==> config.mk <==
export PLATFORM = asap7
export DESIGN_NAME = cpu_sequencer
export DESIGN_NICKNAME = d
export VERILOG_FILES = /design/src/rtl/cpu_pkg.sv /design/src/rtl/cpu_call_stack.sv /design/src/rtl/cpu_sequencer.sv
export SDC_FILE = /design/constraint.sdc
export NUM_CORES = 1
export LEC_CHECK = 0
export BUFFER_PORTS_ARGS = -buffer_cell BUFx2_ASAP7_75t_R
export CAP_MARGIN = 30
export CORE_MARGIN = 1.5
export CORE_UTILIZATION = 33
export CORNER = TC
export DETAILED_ROUTE_END_ITERATION = 16
export MAX_ROUTING_LAYER = M5
export SYNTH_ARGS = -nofsm -noshare
export SYNTH_HDL_FRONTEND = slang
export SYNTH_SLANG_ARGS = --single-unit
==> constraint.sdc <==
# times in ps, capacitances in fF
create_clock -name clk -period 600 [get_ports clk]
set_clock_uncertainty 15 [all_clocks]
set_input_delay 120 -clock clk [delete_from_list [all_inputs] [get_ports clk]]
set_output_delay 120 -clock clk [all_outputs]
set_load 3 [all_outputs]
==> src/rtl/cpu_pkg.sv <==
// Shared definitions for the 8-bit CPU sequencer slice.
// Holds the FSM state encoding and the step-vector constants.
package cpu_pkg;

    typedef enum logic [1:0] {
        ST_IF  = 2'd0,
        ST_IE  = 2'd1,
        ST_HLT = 2'd2,
        ST_ERR = 2'd3
    } cpu_state_e;

    // Bit position of the first micro-step after a fetch completes.
    localparam int STEP_FIRST_BIT = 0;

endpackage

==> src/rtl/cpu_call_stack.sv <==
// Hardware return-address LIFO for CALL/RET.
// The caller must check full/empty before asserting push/pop.
module cpu_call_stack #(
    parameter int DEPTH = 4,
    parameter int WIDTH = 8
) (
    input  logic             clk,
    input  logic             reset,
    input  logic             push,
    input  logic             pop,
    input  logic [WIDTH-1:0] push_data,
    output logic [WIDTH-1:0] top,
    output logic             full,
    output logic             empty
);

    localparam int SPW  = $clog2(DEPTH + 1);
    localparam int IDXW = (DEPTH > 1) ? $clog2(DEPTH) : 1;

    logic [WIDTH-1:0] mem_r [DEPTH];
    logic [SPW-1:0]   sp_r;
    logic [IDXW-1:0]  wr_idx_s;
    logic [IDXW-1:0]  rd_idx_s;
    logic             full_s;
    logic             empty_s;

    // Pointer decode: next free slot, current top slot, occupancy flags.
    always_comb begin
        wr_idx_s = IDXW'(sp_r);
        rd_idx_s = IDXW'(sp_r - SPW'(1));
        full_s   = (sp_r == SPW'(DEPTH));
        empty_s  = (sp_r == SPW'(0));
        if (empty_s) begin
            top = {WIDTH{1'b0}};
        end else begin
            top = mem_r[rd_idx_s];
        end
    end

    assign full  = full_s;
    assign empty = empty_s;

    // Stack storage and pointer; push wins if both are ever requested.
    always_ff @(posedge clk) begin
        if (reset) begin
            sp_r <= SPW'(0);
            for (int i = 0; i < DEPTH; i++) begin
                mem_r[i] <= {WIDTH{1'b0}};
            end
        end else if (push && !full_s) begin
            mem_r[wr_idx_s] <= push_data;
            sp_r            <= sp_r + SPW'(1);
        end else if (pop && !empty_s) begin
            sp_r <= sp_r - SPW'(1);
        end else begin
            sp_r <= sp_r;
        end
    end

endmodule

==> src/rtl/cpu_sequencer.sv <==
// Fetch/execute sequencer: owns PC, IR, the one-hot micro-step vector and
// the return stack; fetches over a req/ready port and faults on stack misuse.
module cpu_sequencer
    import cpu_pkg::*;
#(
    parameter int INST_WIDTH  = 32,
    parameter int ADDR_WIDTH  = 8,
    parameter int STEPS       = 16,
    parameter int STACK_DEPTH = 4
) (
    input  logic                  clk,
    input  logic                  reset,
    output logic                  mem_req,
    output logic [ADDR_WIDTH-1:0] mem_addr,
    input  logic                  mem_ready,
    input  logic [INST_WIDTH-1:0] mem_rdata,
    input  logic                  inst_condition,
    input  logic                  end_inst,
    input  logic                  jmp_inst,
    input  logic                  call_inst,
    input  logic                  ret_inst,
    input  logic                  hlt_inst,
    input  logic                  resume,
    input  logic [ADDR_WIDTH-1:0] jmp_address,
    output logic [INST_WIDTH-1:0] ir,
    output logic [STEPS-1:0]      steps,
    output logic [ADDR_WIDTH-1:0] pc,
    output logic [1:0]            state,
    output logic                  stack_err
);

    localparam logic [STEPS-1:0] STEP_FIRST = STEPS'(1) << STEP_FIRST_BIT;

    cpu_state_e            state_r;
    cpu_state_e            state_nxt_s;
    logic [ADDR_WIDTH-1:0] pc_r;
    logic [ADDR_WIDTH-1:0] pc_nxt_s;
    logic [ADDR_WIDTH-1:0] pc_inc_s;
    logic [INST_WIDTH-1:0] ir_r;
    logic [INST_WIDTH-1:0] ir_nxt_s;
    logic [STEPS-1:0]      steps_r;
    logic [STEPS-1:0]      steps_nxt_s;
    logic                  stack_err_r;
    logic                  stack_err_nxt_s;
    logic                  mem_req_r;

    logic                  push_s;
    logic                  pop_s;
    logic [ADDR_WIDTH-1:0] top_s;
    logic                  full_s;
    logic                  empty_s;

    cpu_call_stack #(
        .DEPTH (STACK_DEPTH),
        .WIDTH (ADDR_WIDTH)
    ) u_call_stack (
        .clk       (clk),
        .reset     (reset),
        .push      (push_s),
        .pop       (pop_s),
        .push_data (pc_inc_s),
        .top       (top_s),
        .full      (full_s),
        .empty     (empty_s)
    );

    assign pc_inc_s = pc_r + ADDR_WIDTH'(1);

    // Next-state, step and PC decode; stack ops only on end/skip cycles.
    always_comb begin
        state_nxt_s     = state_r;
        pc_nxt_s        = pc_r;
        ir_nxt_s        = ir_r;
        steps_nxt_s     = steps_r;
        stack_err_nxt_s = stack_err_r;
        push_s          = 1'b0;
        pop_s           = 1'b0;
        case (state_r)
            ST_IF: begin
                if (mem_ready) begin
                    ir_nxt_s    = mem_rdata;
                    steps_nxt_s = STEP_FIRST;
                    state_nxt_s = ST_IE;
                end else begin
                    state_nxt_s = ST_IF;
                end
            end
            ST_IE: begin
                if (hlt_inst) begin
                    state_nxt_s = ST_HLT;
                    steps_nxt_s = {STEPS{1'b0}};
                end else if (end_inst || !inst_condition) begin
                    steps_nxt_s = {STEPS{1'b0}};
                    state_nxt_s = ST_IF;
                    if (ret_inst) begin
                        if (empty_s) begin
                            state_nxt_s     = ST_ERR;
                            stack_err_nxt_s = 1'b1;
                        end else begin
                            pc_nxt_s = top_s;
                            pop_s    = 1'b1;
                        end
                    end else if (call_inst) begin
                        if (full_s) begin
                            state_nxt_s     = ST_ERR;
                            stack_err_nxt_s = 1'b1;
                        end else begin
                            pc_nxt_s = jmp_address;
                            push_s   = 1'b1;
                        end
                    end else if (jmp_inst) begin
                        pc_nxt_s = jmp_address;
                    end else begin
                        pc_nxt_s = pc_inc_s;
                    end
                end else begin
                    // No implicit end: the top step wraps back to the first.
                    steps_nxt_s = {steps_r[STEPS-2:0], steps_r[STEPS-1]};
                end
            end
            ST_HLT: begin
                if (resume) begin
                    pc_nxt_s    = pc_inc_s;
                    state_nxt_s = ST_IF;
                end else begin
                    state_nxt_s = ST_HLT;
                end
            end
            ST_ERR: begin
                state_nxt_s = ST_ERR;
            end
            default: begin
                state_nxt_s     = ST_ERR;
                steps_nxt_s     = {STEPS{1'b0}};
                stack_err_nxt_s = 1'b1;
            end
        endcase
    end

    // Architectural registers with synchronous reset.
    always_ff @(posedge clk) begin
        if (reset) begin
            state_r     <= ST_IF;
            pc_r        <= {ADDR_WIDTH{1'b0}};
            ir_r        <= {INST_WIDTH{1'b0}};
            steps_r     <= {STEPS{1'b0}};
            stack_err_r <= 1'b0;
            mem_req_r   <= 1'b1;
        end else begin
            state_r     <= state_nxt_s;
            pc_r        <= pc_nxt_s;
            ir_r        <= ir_nxt_s;
            steps_r     <= steps_nxt_s;
            stack_err_r <= stack_err_nxt_s;
            mem_req_r   <= (state_nxt_s == ST_IF);
        end
    end

    assign mem_req   = mem_req_r;
    assign mem_addr  = pc_r;
    assign ir        = ir_r;
    assign steps     = steps_r;
    assign pc        = pc_r;
    assign state     = state_r;
    assign stack_err = stack_err_r;

endmodule
==> results.md, run 1 <==
- Required time of the critical path: 639 ps
- Share of the yosys chip area belonging to registers: 0.416
- Post-Syn Area: 66.6 um2
- Internal power component: 287 uW
- Die width: 17.2 um
- Worst-Margin Slew: 193 ps
- Max Transition Viols Final: 0
- Routability congestion estimate: 0.616
- Starting Density: 0.335
- Clock power frac: 0.292
- Net switching power: 110 uW
- Total routing usage reported by global routing: 0.0829
- Endpoint arrival time on the critical path: 445 ps
- Hold/Removal Path Class: reg -> reg
- Synth Register Bits: 95
- CTS root buf: BUFx4
- Number of detailed-route iterations in the first pass: 4
- Rel. slew slack: 0.398
- CTS clock-pin slew for the worst setup and hold paths: 28 ps
- Wire length of the first global-routing pass: 2.43 mm
- Gate power share: 0.189
- Average wire per cell in the routed design: 2.16 um
- NumNets Final: 664
- Hold Violations, Final: 0
- Maximum number of pins on one net before global-route repair: 66
- Final HPWL DP: 1.21 mm
- Remaining Overflow, GRT: 0
- Per-cell via count in the routed design: 6.82
- Number of endpoints failing setup at the final stage: 0
- Run status: complete, no violations
- Post-Route Setup TNS: 0 ps
- Cell count after placement: 707
- Number of rows in the core area: 52
- Final-layout fill cell count: 961
- Synth Instances: 524
- Crit Path Class: reg -> reg
- Final period demand of the worst path: 406 ps
- Port Buf Inserts: 117
- Largest buffer count on any clock path: 2
- Placed cell areas: 75.2 um2
- Antenna Diode Count: 0
- Signed area change from the synthesized netlist to the final layout: 15.8%
- Count of antenna-violating nets left after detailed routing: 0
- Switching power as a share of total power: 0.277
- Max capacitance violation total: 0
- Unrepaired setup endpoints after global routing: no
- Commonest cells after routing, fill and taps aside: BUFx2 (119), DFFHQNx1 (95), INVx1 (85), OA211x2 (55), NAND2x1 (47)
- Achievable Freq: 2.46 GHz
- Area of the die: 296 um2
- Startpoint type of the worst setup path: flop
- Inserted Clock Buffers: 9
- Mean instance size in the synthesized netlist: 0.127 um2
- Synthesis Warnings: 1
- Clock sink count: 95
- IR drop worst, VDD: 1.22 mV
- Area of the core: 199 um2
- Total nets after synthesis: 574
- Number of global-route vias before repair: 4524
- Final instance count without filler cells: 723
- Latest clock arrival within the worst-skew pair: 67 ps
- Quantity of hold-fixing buffers added after cts: 0
- Layout cell share with drive strength beyond 1: 0.444
- Final WL: 1.56 mm
- Static Leak: 71.6 nW
- Iteration-0 DRC Markers: 133
- Number of vias in the routed layout: 4931
- CP Capture Type: flop
- Count of unique library cells instantiated by Yosys: 33
- Tcrit/Tclk final: 0.676
- Height of the chip: 17.2 um
- CTS tree: done
- Post_cts resized: 0
- Post-route cell area: 77.1 um2
- Power share of the sequential group: 0.519
- H-tree depth: 3
- DRC: 0
- Critical path fanouts, max: 18
- Post-CTS setup repair buffer count: 0
- Areal power density over the cells: 5150 mW/mm2
- Ports placed on the boundary: 118
- Most frequent standard cell in the layout excluding fill and tap cells: BUFx2
==> registers in the layout, summed over array words and instances (netlist names) <==
name,count
mem_addr,8
stack_err,1
u_call_stack.mem_r,32
u_call_stack.sp_r,3
mem_req,1
state,2
steps,16
ir,32
==> cells by family (layout without fill, tap and decap cells) <==
| group | count (synthesis) | count (layout) | share of synthesized area |
|---|---|---|---|
| compound gates | 166 | 166 | 0.289 |
| xor+xnor | 6 | 6 | 0.0147 |
| buf+inv | 130 | 225 | 0.109 |
| flops | 95 | 95 | 0.416 |
| simple gates | 127 | 127 | 0.171 |
==> metrics by stage <==
stage | utilization | hold WS [ps] | setup WS [ps] | power, mW
2_1_floorplan | - | 34.8 | 246 | 0.270
3_5_place_dp | 0.379 | 37.5 | 190 | 0.290
5_1_grt | 0.388 | 39.2 | 183 | 0.409
6_report | 0.388 | 37.3 | 194 | 0.397
4_1_cts | 0.388 | 37.2 | 202 | 0.400
3_3_place_gp | 0.379 | 36.6 | 194 | 0.289
==> area by class of cell <==
class                           instances  area, um2  share of cell area
Clock buffer                           15       1.79              0.0233
Inverter                               87       3.89              0.0505
Sequential cell                        95       27.7               0.359
Clock inverter                          1     0.0729            0.000946
Multi-Input combinational cell        299       31.6               0.410
Timing Repair Buffer                  122       8.97               0.116
Tap cell                              104       3.03              0.0393
==> cells in the mapped netlist, drive strengths merged <==
cell type  instances  area, um2
OA211             55       6.42
AO32              11       1.28
AND4               2      0.204
OA21              32       3.27
XOR2               1      0.160
INV               87       3.89
AND2              31       2.77
AOI21              2      0.233
NOR2              10      0.875
NAND3              1      0.160
AO21              16       1.40
XNOR2              5      0.816
NAND2             48       4.26
AOI211             1      0.175
OA33               1      0.146
BUF               43       3.37
OA22               2      0.292
OR3               15       1.31
OAI22             21       3.06
OR2                8      0.700
AOI22              1      0.146
AO221              2      0.292
OR4                3      0.306
OAI21             22       2.57
AND3               9      0.787
DFFHQN            95       27.7
==> critical path: stages (launching register included) <==
cell	delay, ps
DFFHQNx1	114
INVx1	78
NAND2x1	55
OR3x1	81
OA21x2	45
==> worst paths after layout <==
kind / from / to / slack [ps] / depth (start not counted)
setup / recovery: u_call_stack.sp_r[1]$_SDFFE_PP0P_ / u_call_stack.mem_r[2][6]$_SDFFCE_PN0P_ / 194 / 4
hold / removal: u_call_stack.mem_r[2][2]$_SDFFCE_PN0P_ / u_call_stack.mem_r[2][2]$_SDFFCE_PN0P_ / 37 / 1
setup reg to reg: u_call_stack.sp_r[1]$_SDFFE_PP0P_ / u_call_stack.mem_r[2][6]$_SDFFCE_PN0P_ / 194 / 4
hold reg to reg: u_call_stack.mem_r[2][2]$_SDFFCE_PN0P_ / u_call_stack.mem_r[2][2]$_SDFFCE_PN0P_ / 37 / 1
==> per-layer routing <==
metal	wire length, um	global-route usage
M2	674	0.158
M3	682	0.112
M4	135	0.0199
M5	68	0.0232
M6	0	-
M7	0	-
==> power by group through the flow <==
stage	sequential (mW)	combinational (mW)	clock [mW]
CTS	0.206	0.0756	0.118
global route	0.207	0.0790	0.123
floorplan	0.212	0.0579	0
detailed placement	0.214	0.0754	0
finish	0.206	0.0750	0.116
global placement	0.214	0.0750	0
Power figures use the tool's default switching activity.
==> run 2, diff against run 1 <==
clock period = 360 ps   (was 600 ps; I/O delays follow)
==> results.md, run 2 (synthesis gave the netlist of run 1 again) <==
- Run status: complete, no violations
- Final Hold Slack: 18.7 ps (-18.6 ps)
- Startpoint of the worst-slack reg-to-reg timing path: state[0]$_SDFF_PP0_
- Utilization after layout: 0.397 (+0.00932)
- Height of the chip: 17.2 um (unchanged)
- Tcrit/Tclk final: 0.891 (+0.215)
- H-tree depth: 3 (unchanged)
- Static Leak: 75.3 nW (+5.2%)
- Post-CTS setup repair buffer count: 0 (unchanged)
- Starting Density: 0.335 (unchanged)
- Remaining Overflow, GRT: 0 (unchanged)
- Unrepaired setup endpoints after global routing: no
- Total power of the final layout: 720 uW (+81%)
- Maximum number of pins on one net before global-route repair: 48 (-27%)
- Wire length of the first global-routing pass: 2.36 mm (-2.8%)
- Iteration-0 DRC Markers: 78 (-41%)
- Achievable Freq: 3.12 GHz (+26%)
- Commonest cells after routing, fill and taps aside: BUFx2 (118), DFFHQNx1 (95), INVx1 (85), OA211x2 (55), NAND2x1 (47)
- Critical path fanouts, max: 7 (-11)
- Ports placed on the boundary: 118 (unchanged)
- Post_cts resized: 0 (unchanged)
- Areal power density over the cells: 9120 mW/mm2 (+77%)
- Total routing usage reported by global routing: 0.0803 (-0.00261)
- Critical Path Sink: mem_addr[2]$_SDFFE_PP0P_
- NumNets Final: 674 (+1.5%)
- Largest buffer count on any clock path: 2 (unchanged)
- Post-Route Setup TNS: 0 ps (unchanged)
- Number of rows in the core area: 52 (unchanged)
- Layout cell share with drive strength beyond 1: 0.452 (+0.00796)
- Count of antenna-violating nets left after detailed routing: 0 (unchanged)
- IR drop worst, VDD: 2.55 mV (+110%)
- Register-to-register setup slack: 39 ps (-155 ps)
- Max capacitance violation total: 0 (unchanged)
- Startpoint type of the worst setup path: flop
- Max Transition Viols Final: 0 (unchanged)
- Setup crit start: state[0]$_SDFF_PP0_
- Number of detailed-route iterations in the first pass: 4 (unchanged)
- CTS tree: done
- Antenna Diode Count: 0 (unchanged)
- Endpoint arrival time on the critical path: 368 ps (-77 ps)
- Clock sink count: 95 (unchanged)
- Rel. slew slack: 0.624 (+0.226)
- Number of vias in the routed layout: 4954 (+0.47%)
- CTS root buf: BUFx4
- Area of the die: 296 um2 (unchanged)
- Most frequent standard cell in the layout excluding fill and tap cells: BUFx2
- CTS clock-pin slew for the worst setup and hold paths: 28 ps (about the same)
- Port Buf Inserts: 117 (unchanged)
- Area of the core: 199 um2 (unchanged)
- Die width: 17.2 um (unchanged)
- Average wire per cell in the routed design: 2.10 um (-2.9%)
- Final instance count without filler cells: 732 (+1.2%)
- Hold/Removal Path Class: in -> reg
- Final period demand of the worst path: 321 ps (-84.9 ps)
- DRC: 0 (unchanged)
- Quantity of hold-fixing buffers added after cts: 0 (unchanged)
- CP Capture Type: flop
- R2R depth: 6 (+2)
- Final WL: 1.54 mm (-1.7%)
- Final HPWL DP: 1.21 mm (-0.16%)
- Per-cell via count in the routed design: 6.77 (-0.77%)
- Worst-Margin Slew: 120 ps (-72.3 ps)
- Inserted Clock Buffers: 9 (unchanged)
- Hold Violations, Final: 0 (unchanged)
- Cell count after placement: 717 (+1.4%)
- Crit Path Class: reg -> reg
- Signed area change from the synthesized netlist to the final layout: 18.5%
- Latest clock arrival within the worst-skew pair: 66 ps (about the same)
- Routability congestion estimate: 0.599 (-2.8%)
- Number of endpoints failing setup at the final stage: 0 (unchanged)
- Required time of the critical path: 407 ps (-232 ps)
- Endpoint of the worst register-to-register path: mem_addr[2]$_SDFFE_PP0P_
- Number of global-route vias before repair: 4545 (+0.46%)
[run 2: changes by cell type in the layout (fill, tap and decap cells not counted), sizes merged]
cell	delta
BUF	+9
[run 2: routing by layer]
| metal | global-route usage | vias up | wire (um) |
|---|---|---|---|
| M7 | - | - | 0 |
| M1 | - | 1954 | - |
| M6 | - | 0 | 0 |
| M2 | 0.147 | 2680 | 680 |
| M4 | 0.0157 | 63 | 105 |
| M5 | 0.0262 | 0 | 73 |
| M3 | 0.113 | 257 | 676 |
[run 2: cell type report]
cell class              instances  area (um2)
repair buffers                132        10.1
clock buffers                  14        2.51
multi-input cells             299        31.6
clock inverters                 1       0.102
fillers                      1000         120
inverters                      87        3.89
flip-flops and latches         95        27.7
well taps                     104        3.03
[run 2: worst min-delay path by stage]
stage / startpoint / endpoint / slack, ps / depth (start not counted)
after global routing: mem_rdata[2] / ir[2]$_SDFFE_PP0P_ / 12 / 2
after global placement: u_call_stack.mem_r[2][2]$_SDFFCE_PN0P_ / u_call_stack.mem_r[2][2]$_SDFFCE_PN0P_ / 37 / 1
after CTS: mem_rdata[1] / ir[1]$_SDFFE_PP0P_ / 16 / 2
after detailed placement: u_call_stack.mem_r[2][2]$_SDFFCE_PN0P_ / u_call_stack.mem_r[2][2]$_SDFFCE_PN0P_ / 37 / 1
final: mem_rdata[26] / ir[26]$_SDFFE_PP0P_ / 19 / 2
after floorplan: u_call_stack.mem_r[2][2]$_SDFFCE_PN0P_ / u_call_stack.mem_r[2][2]$_SDFFCE_PN0P_ / 35 / 1
[run 2: where the power goes]
group,switching (mW),internal (mW),total [mW]
Clock,0.106,0.144,0.250
Sequential,0.0117,0.331,0.342
Combinational,0.0700,0.0580,0.128
[run 2: critical path, stage by stage (launching register included)]
cell	delay [ps]
DFFHQNx1	89
INVx6	16
OA211x2	49
AND2x4	26
AO32x1	44
OA211x2	44
AO32x1	31
[run 2: through the flow]
| step | instance area, um2 | setup WS (ps) |
|---|---|---|
| floorplan | 66.6 | 54.4 |
| CTS | 78.9 | 39.4 |
| global route | 78.9 | 31.1 |
| global placement | 76.3 | 28.6 |
| detailed placement | 76.3 | 24.8 |
| finish | 78.9 | 39.1 |
==> run 3, diff against run 2 <==
--- a/config.mk
+++ b/config.mk
@@ -8,5 +8,5 @@
 export BUFFER_PORTS_ARGS = -buffer_cell BUFx2_ASAP7_75t_R
-export CAP_MARGIN = 30
+export CAP_MARGIN = 20
 export CORE_MARGIN = 1.5
-export CORE_UTILIZATION = 33
+export CORE_UTILIZATION = 45
 export CORNER = TC
@@ -14,2 +14,3 @@
 export MAX_ROUTING_LAYER = M5
+export PLACE_DENSITY = 0.72
 export SYNTH_ARGS = -nofsm -noshare
==> constraint.sdc (replaced) <==
# times in ps, capacitances in fF
create_clock -name clk -period 360 [get_ports clk]
set_clock_uncertainty 15 [all_clocks]
set_input_delay 36 -clock clk [delete_from_list [all_inputs] [get_ports clk]]
set_output_delay 36 -clock clk [all_outputs]
set_load 3 [all_outputs]
==> results.md, run 3 (synthesis gave the netlist of run 1 again) <==
- Areal power density over the cells: 8340 mW/mm2 (-8.5%)
- Routability congestion estimate: 0.616 (+2.9%)
- Final HPWL DP: 1.13 mm (-6.9%)
- Register-to-register setup slack: 43 ps (+4 ps)
- Remaining Overflow, GRT: 0 (unchanged)
- Layer with the highest usage: M2
- CTS clock-pin slew for the worst setup and hold paths: 27 ps (about the same)
- Tcrit/Tclk final: 0.881 (-0.0109)
- Switching power as a share of total power: 0.277 (+0.0169)
- Total routing usage reported by global routing: 0.105 (+0.0248)
- Area of the core: 144 um2 (-27%)
- Number of detailed-route iterations in the first pass: 4 (unchanged)
- Die width: 15.2 um (-12%)
- DRC: 0 (unchanged)
- Required time of the critical path: 400 ps (-7 ps)
- CTS tree: done
- Inserted Clock Buffers: 9 (unchanged)
- Total power of the final layout: 689 uW (-4.3%)
- Worst Setup Slack, final: 43.0 ps (+3.92 ps)
- Final period demand of the worst path: 317 ps (-3.92 ps)
- Worst-Margin Slew: 136 ps (+15.8 ps)
- Area of the die: 230 um2 (-22%)
- Starting Density: 0.461 (+0.126)
- Number of rows in the core area: 44 (-15%)
- Number of vias in the routed layout: 5297 (+6.9%)
- Clock sink count: 95 (unchanged)
- Static Leak: 78.4 nW (+4.1%)
- Post_cts resized: 0 (unchanged)
- Achievable Freq: 3.15 GHz (+1.2%)
- GR M2 Demand/Resource: 0.187 (+0.0401)
- Antenna Diode Count: 0 (unchanged)
- Wire length of the first global-routing pass: 2.42 mm (+2.4%)
- Terminating pin of the worst hold path: u_call_stack.sp_r[2]$_SDFFE_PP0P_
- Max Transition Viols Final: 0 (unchanged)
- Hold Violations, Final: 0 (unchanged)
- Crit Path Class: reg -> reg
- Clock power frac: 0.300 (-0.047)
- M3 usage in global routing: 0.154 (+0.0408)
- R2R depth: 4 (-2)
- Final-layout fill cell count: 753 (-25%)
- Commonest cells after routing, fill and taps aside: BUFx2 (185), DFFHQNx1 (95), INVx1 (85), OA211x2 (55), NAND2x1 (47)
- Global-route M4 utilization: 0.0165 (+0.000803)
- Count of antenna-violating nets left after detailed routing: 0 (unchanged)
- Height of the chip: 15.2 um (-12%)
- Maximum number of pins on one net before global-route repair: 49 (+2.1%)
- Final WL: 1.53 mm (-0.65%)
- Latest clock arrival within the worst-skew pair: 67 ps (about the same)
- Startpoint of the worst hold path: reset
- NumNets Final: 741 (+9.9%)
- Signed area change from the synthesized netlist to the final layout: 24.1%
- Port Buf Inserts: 117 (unchanged)
- Startpoint of the worst-slack reg-to-reg timing path: state[1]$_SDFF_PP0_
- Number of global-route vias before repair: 4859 (+6.9%)
- Endpoint arrival time on the critical path: 357 ps (-11 ps)
- Max capacitance violation total: 0 (unchanged)
- Worst Hold Depth: 3 (+1)
- Gate power share: 0.205 (+0.027)
- Ports placed on the boundary: 118 (unchanged)
- Post-Route Setup TNS: 0 ps (unchanged)
- Per-cell via count in the routed design: 6.76 (-0.17%)
- Endpoint of the worst register-to-register path: u_call_stack.mem_r[1][6]$_SDFFCE_PN0P_
- Most frequent standard cell in the layout excluding fill and tap cells: BUFx2
- Unrepaired setup endpoints after global routing: no
- H-tree depth: 3 (unchanged)
- Number of endpoints failing setup at the final stage: 0 (unchanged)
- CP Capture Type: flop
- Largest buffer count on any clock path: 2 (unchanged)
- Post-CTS setup repair buffer count: 0 (unchanged)
- CTS root buf: BUFx4
- IR drop worst, VDD: 2.58 mV (+0.91%)
- Net switching power: 191 uW (+1.9%)
- Layout cell share with drive strength beyond 1: 0.506 (+0.0535)
- Hold/Removal Path Class: in -> reg
- Power share of the sequential group: 0.496 (+0.021)
- Run status: complete, no violations
- Startpoint type of the worst setup path: flop
- Rel. slew slack: 0.574 (-0.0493)
- Critical path fanouts, max: 14 (+7)
- Post-place setup slack: 37.2 ps (+12.3 ps)
- Average wire per cell in the routed design: 1.95 um (-7.2%)
- Iteration-0 DRC Markers: 118 (+51%)
- Internal power component: 498 uW (-6.4%)
run 3: cell types whose count changed in the layout (fill, tap and decap cells not counted), sizes merged:
| cell | previous run | this run |
|---|---|---|
| INV | 88 | 89 |
| BUF | 146 | 213 |
run 3: area by class of cell:
class,instances,area [um2],area share
Clock inverter,2,0.204,0.00247
Multi-Input combinational cell,299,31.6,0.383
Timing Repair Buffer,199,14.8,0.179
Sequential cell,95,27.7,0.335
Inverter,87,3.89,0.0471
Clock buffer,14,1.87,0.0226
Tap cell,88,2.57,0.0311
run 3: per-layer routing:
layer,up-vias,wire length (um),part of all wire
M5,0,94,0.062
M1,2087,-,-
M3,337,683,0.45
M6,0,0,0
M2,2791,604,0.40
M4,82,143,0.094
M7,-,0,0
run 3: what timing repair did:
action                                 in CTS  in global routing
endpoints found under the hold margin      36                  4
setup endpoints to repair                   0                  0
hold buffers                               63                  4
run 3: worst max path at each step:
stage	startpoint	endpoint	slack (ps)
detailed placement	ret_inst	u_call_stack.mem_r[1][5]$_SDFFCE_PN0P_	37
global placement	ret_inst	u_call_stack.mem_r[1][6]$_SDFFCE_PN0P_	43
global route	state[1]$_SDFF_PP0_	u_call_stack.mem_r[1][6]$_SDFFCE_PN0P_	34
finish	state[1]$_SDFF_PP0_	u_call_stack.mem_r[1][6]$_SDFFCE_PN0P_	43
floorplan	state[0]$_SDFF_PP0_	u_call_stack.mem_r[1][7]$_SDFFCE_PN0P_	66
CTS	state[1]$_SDFF_PP0_	u_call_stack.mem_r[1][6]$_SDFFCE_PN0P_	47
run 3: critical path, cell delays in order (launching register included):
cell and delay [ps]:
DFFHQNx1 75, OA211x2 60, NAND2x2 31, OR3x1 76
OA21x2 44
run 3: stage by stage:
stage,utilization,cells,instance area [um2],hold slack (ps)
CTS,0.571,780,82.3,0.00626
global placement,0.524,701,75.7,36.7
global route,0.573,784,82.6,0.856
finish,0.573,784,82.6,3.80
floorplan,-,524,66.6,34.8
detailed placement,0.524,701,75.7,37.1
run 3: power by group through the flow:
stage | clock [mW] | sequential (mW) | combinational, mW
5_1_grt | 0.219 | 0.343 | 0.148
3_5_place_dp | 0 | 0.355 | 0.128
4_1_cts | 0.210 | 0.342 | 0.140
3_3_place_gp | 0 | 0.355 | 0.127
6_report | 0.207 | 0.342 | 0.141
2_1_floorplan | 0 | 0.353 | 0.0965
